### config.mk
export PLATFORM = asap7
export DESIGN_NAME = reparam_sampler_pipeline
export DESIGN_NICKNAME = d
export VERILOG_FILES = /design/src/rtl/reparam_sampler_pipeline.sv
export SDC_FILE = /design/constraint.sdc
export NUM_CORES = 2
export LEC_CHECK = 0
export ABC_AREA = 1
export BUFFER_PORTS_ARGS = -buffer_cell BUFx4_ASAP7_75t_R
export CAP_MARGIN = 20
export CORE_ASPECT_RATIO = 1.4
export CORE_UTILIZATION = 45
export CORNER = BC
export DETAILED_ROUTE_END_ITERATION = 6
export PLACE_DENSITY_LB_ADDON = 0.05
export SYNTH_ARGS = -nofsm -noshare
export SYNTH_HDL_FRONTEND = slang
export SYNTH_SLANG_ARGS = --single-unit
### constraint.sdc
# times in ps, capacitances in fF
create_clock -name clk -period 1950 [get_ports clk]
set_input_delay 195 -clock clk [delete_from_list [all_inputs] [get_ports clk]]
set_output_delay 195 -clock clk [all_outputs]
set_load 1 [all_outputs]
### src/rtl/reparam_sampler_pipeline.sv
// Reparameterization stage of the VAE datapath: z = mu + sigma * eps per
// latent lane. eps is an approximate standard-normal value built from the
// four nibbles of a per-lane 16-bit Galois LFSR (a sum of four uniforms).
// Three registered stages, one sample per cycle, no backpressure.
//
// Handshake: in_valid qualifies mu, sigma and eps_bypass in the same cycle.
// There is no ready, so every in_valid cycle is accepted. out_valid
// qualifies z exactly three edges later. z holds don't-care data while
// out_valid is low.
module reparam_sampler_pipeline #(
  parameter int          N_LATENT = 2,
  parameter int          BITSIZE  = 16,
  parameter int          FRAC     = 8,
  parameter logic [15:0] SEED     = 16'hACE1
) (
  input  logic                        clk,
  input  logic                        reset,
  input  logic                        in_valid,
  input  logic [N_LATENT*BITSIZE-1:0] mu,
  input  logic [N_LATENT*BITSIZE-1:0] sigma,
  input  logic                        eps_bypass,
  input  logic                        seed_load,
  input  logic [BITSIZE-1:0]          seed_in,
  output logic [N_LATENT*BITSIZE-1:0] z,
  output logic                        out_valid
);

  localparam logic signed [BITSIZE-1:0] SAT_MAX = {1'b0, {(BITSIZE-1){1'b1}}};
  localparam logic signed [BITSIZE-1:0] SAT_MIN = {1'b1, {(BITSIZE-1){1'b0}}};

  // The LFSR is always 16 bits wide, whatever the datapath word width.
  logic [15:0] seed16;
  assign seed16 = 16'(seed_in);

  // Per-lane seed: decorrelate lanes with a lane-dependent XOR. An
  // all-zero state would lock the LFSR, so it is replaced by 1.
  function automatic logic [15:0] seed_lane(input logic [15:0] s, input int lane);
    logic [15:0] v;
    v = s ^ 16'(16'h0101 * lane);
    return (v == 16'h0000) ? 16'h0001 : v;
  endfunction

  function automatic logic [15:0] lfsr_step(input logic [15:0] s);
    return s[0] ? ((s >> 1) ^ 16'hB400) : (s >> 1);
  endfunction

  // Nibble sum is 0..60 with mean 30; scaling by 28 gives about +-3.28 in Q8.8.
  function automatic logic signed [BITSIZE-1:0] eps_of(input logic [15:0] s);
    logic [5:0]         sum;
    logic signed [11:0] e;
    sum = 6'(s[3:0]) + 6'(s[7:4]) + 6'(s[11:8]) + 6'(s[15:12]);
    e   = ($signed({6'b000000, sum}) - 12'sd30) * 12'sd28;
    return BITSIZE'(e);
  endfunction

  logic v1, v2;

  // Valid bits travel alongside the data; reset drops everything in flight.
  always_ff @(posedge clk or posedge reset) begin
    if (reset) begin
      v1        <= 1'b0;
      v2        <= 1'b0;
      out_valid <= 1'b0;
    end else begin
      v1        <= in_valid;
      v2        <= v1;
      out_valid <= v2;
    end
  end

  for (genvar i = 0; i < N_LATENT; i++) begin : g_lane
    logic [15:0]                 lfsr;
    logic signed [BITSIZE-1:0]   mu_s1, sig_s1, eps_s1;
    logic signed [BITSIZE-1:0]   mu_s2, prod_s2;
    logic signed [BITSIZE-1:0]   z_s3;
    logic signed [2*BITSIZE-1:0] prod_full, prod_shift;
    logic signed [BITSIZE-1:0]   prod_sat;
    logic signed [BITSIZE:0]     sum_w;
    logic signed [BITSIZE-1:0]   sum_sat;

    // LFSR: a seed load wins over the step; steps only on accepted samples.
    always_ff @(posedge clk or posedge reset) begin
      if (reset)          lfsr <= seed_lane(SEED, i);
      else if (seed_load) lfsr <= seed_lane(seed16, i);
      else if (in_valid)  lfsr <= lfsr_step(lfsr);
    end

    // Stage 1: capture operands and eps drawn from the pre-step LFSR state.
    always_ff @(posedge clk or posedge reset) begin
      if (reset) begin
        mu_s1  <= '0;
        sig_s1 <= '0;
        eps_s1 <= '0;
      end else begin
        mu_s1  <= mu[i*BITSIZE +: BITSIZE];
        sig_s1 <= sigma[i*BITSIZE +: BITSIZE];
        eps_s1 <= eps_bypass ? '0 : eps_of(lfsr);
      end
    end

    // Stage 2 combinational: full product, floor shift back to Qx.FRAC, saturate.
    always_comb begin
      prod_full  = sig_s1 * eps_s1;
      prod_shift = prod_full >>> FRAC;
      if (prod_shift > SAT_MAX)      prod_sat = SAT_MAX;
      else if (prod_shift < SAT_MIN) prod_sat = SAT_MIN;
      else                           prod_sat = prod_shift[BITSIZE-1:0];
    end

    // Stage 2: register the scaled noise together with mu.
    always_ff @(posedge clk or posedge reset) begin
      if (reset) begin
        mu_s2   <= '0;
        prod_s2 <= '0;
      end else begin
        mu_s2   <= mu_s1;
        prod_s2 <= prod_sat;
      end
    end

    // Stage 3 combinational: one-bit-wider add so overflow is visible, then saturate.
    always_comb begin
      sum_w = {mu_s2[BITSIZE-1], mu_s2} + {prod_s2[BITSIZE-1], prod_s2};
      if (sum_w > SAT_MAX)      sum_sat = SAT_MAX;
      else if (sum_w < SAT_MIN) sum_sat = SAT_MIN;
      else                      sum_sat = sum_w[BITSIZE-1:0];
    end

    // Stage 3: output register.
    always_ff @(posedge clk or posedge reset) begin
      if (reset) z_s3 <= '0;
      else       z_s3 <= sum_sat;
    end

    assign z[i*BITSIZE +: BITSIZE] = z_s3;
  end

endmodule

==> impl_results.md <==
- Status: complete, no violations
- Number of diodes: 0
- Finished Layout Cells: 3418
- Die ar.: 914 um2
- Post-CTS Hold Buffers: 0
- Worst r2r path cells: 29
- Critical path launch point: g_lane[1].eps_s1[14]$_DFF_PP0_
- Crit path max fanout: 27
- First-pass GRT wire length: 11100 um
- Max H-tree Level: 1
- Gr usage total: 9.25%
- Reg-to-Reg Start: g_lane[1].eps_s1[14]$_DFF_PP0_
- Port-buffer cells: 117
- Final Util: 48.7%
- Vias in the first global route: 21900
- Initial drt markers: 495
- Core ar.: 791 um2
- Gpl congestion: 0.580
- Crit path to: g_lane[1].prod_s2[1]$_DFF_PP0_
- Drt via density: 6.27
- Final worst clock skew: 6.06 ps
- Sequential fraction of the synthesis area: 22.5%
- Final Hold Viols: 0
- Critical path class: reg -> reg
- HP Class: reg -> reg
- CTS tree: done
- Antenna Violating Nets Remaining: 0
- Number of CTS-inserted buffers: 14
- FMAX: 1200 MHz
- R2r setup slk: 1115 ps
- CP required: 2006 ps
- Grt ovf: 0
- Dpl hpwl: 5990 um
- Post-synth cell types: 42
- Final period utilization: 42.8%
- Worst Hold Depth: 1
- Max clock buf depth: 3
- Setup crit end kind: register
- Skew-Pair Late Insertion Delay: 67 ps
- Pre-CTS WS: 1120 ps
- Setup violators final: 0
- Post-Syn Area: 358 um2
- Clock Tree Root: BUFx8
- Slowest stage cell on the critical path: DFFASRHQNx1
- Max Slew Vio Count: 0
- Drt pass-1 iters: 4
- Post-route setup slack: 1115 ps
- Fin crit period: 835 ps
- Floorplan row count: 123
- Mean routed wirelength per cell: 1.99 um
- Hold Path Origin: g_lane[1].mu_s1[10]$_DFF_PP0_
- Slew HR: 25.1%
- Die Ht: 35.4 um
- Terminus of the critical flop-to-flop path: g_lane[1].prod_s2[1]$_DFF_PP0_
- CTS clk-pin slew, worst paths: 18 ps
- Peak per-stage delay on the critical path: 131 ps
- Vias: 21400
- Clock Sinks: 213
- Total negative slack: 0 ps
- Pin count of the biggest net entering global routing: 117
- RSZ-0062 raised after global routing: no
- Post-CTS sizing: 0
- Area delta synth->final: 7.67%
- # IOs: 118
- Avg Inst Size Synth: 0.123 um2
- Worst Setup Start Kind: register
- Seq cells post-synth: 213
- Inst Count DP: 3393
- Worst path most repeated cell: INVx1
- Tightest Pin Transition: 240 ps
- Max_cap viols: 0
- Die width: 25.8 um
- DRC: 0
- Cell count after synthesis: 2902
- CP Data Arrival Time: 891 ps
- Share of layout cells above drive strength 1: 21.4%
- Setup Fix Bufs, Post-CTS: 0
- Final WL: 6790 um
- Initial Util: 45.3%
- Synthesis warning total: 1
- Nets: 3635
-- layout by cell type (no fill, tap or decap), types with 24 or more instances in the layout --
cell type	instances
AOI21x1	35
OA21x2	24
AND2x2	137
AO21x1	111
AO22x1	24
BUFx4	117
XNOR2x2	46
OAI21x1	72
TIEHIx1	213
INVx1	835
DFFASRHQNx1	213
AND3x1	30
FAx1	386
XOR2x2	257
AO221x1	37
NAND2x1	87
NOR2x1	393
-- cells by family (layout without fill, tap and decap cells) --
group	after synthesis	count (layout)	synth area share (%)
AOI/OAI and AO/OA	340	340	10.6
xor gates and xnor gates	311	311	14.0
adders and majority gates	403	403	22.6
buffers and inverters	928	986	12.4
DFF	213	213	22.5
other	1	213	0.0122
and+or+nand+nor	706	706	17.8
-- final cells by class --
type / count / area (um2)
tie: 213 / 9.32
fill: 4428 / 405
clock inverter: 6 / 1.28
clock buffer: 18 / 4.77
tap: 246 / 7.17
timing repair buffer: 121 / 12.5
multi-input combinational: 1760 / 233
sequential: 213 / 80.7
inverter: 841 / 36.9
-- Yosys cell counts (all sizes together) --
cell	instances	area share, %
AO21	113	2.8
XOR2	264	12
AOI211	2	0.098
AOI221	1	0.057
DFFASRHQN	213	23
AOI21	35	1.1
NOR3	6	0.27
OAI21	72	2.3
NAND3	4	0.18
AND4	3	0.086
AOI22	9	0.37
XNOR2	47	2.1
BUF	87	2.1
INV	841	10
OA22	1	0.041
NOR2	404	10
FA	386	22
OR2	21	0.51
MAJ	17	0.62
AO221	37	1.5
AO32	13	0.42
TIEHI	1	0.012
AND2	140	3.5
OA21	24	0.68
AND3	30	0.73
OAI22	4	0.16
OR5	3	0.098
AO22	24	0.88
NAND2	91	2.3
OA211	5	0.16
OR4	4	0.11
-- through the flow --
step | hold slack (ps) | instance area [um2]
2_1_floorplan | 30.8 | 367
3_3_place_gp | 31.0 | 379
3_5_place_dp | 31.1 | 379
4_1_cts | 28.6 | 385
5_1_grt | 31.4 | 386
6_report | 30.6 | 386
-- routing by layer --
metal	track usage (%)	up-vias	routed length, um
M7	0	-	0
M6	0	0	0
M5	1.15	0	121
M4	1.07	101	300
M3	23.3	702	4120
M2	18.5	12700	2250
M1	-	7889	-
-- registers in the layout, indices dropped and copies added (netlist names) --
register,count
g_lane.lfsr,32
g_lane.mu_s1,32
g_lane.mu_s2,32
g_lane.prod_s2,32
g_lane.sig_s1,32
g_lane.z_s3,32
g_lane.eps_s1,18
out_valid,1
v1,1
v2,1
-- worst min-delay path by stage --
stage	end	slack, ps
after floorplan	g_lane[0].mu_s2[0]$_DFF_PP0_	31
after global placement	out_valid$_DFF_PP0_	31
after detailed placement	g_lane[0].mu_s2[5]$_DFF_PP0_	31
after CTS	g_lane[1].mu_s2[0]$_DFF_PP0_	29
after global routing	g_lane[1].mu_s2[0]$_DFF_PP0_	31
final	g_lane[1].mu_s2[10]$_DFF_PP0_	31
-- critical path: cells and delay by family, from the launching register on --
kind            cells  cell delay [ps]
compound gates      5              148
simple gates       11              204
fa+ha+maj           6              234
flops               1              131
buf+inv             7               91
Power is left out: the tool's default activity adds up to more than one toggle a clock period on the data nets, which glitch-free logic cannot reach.
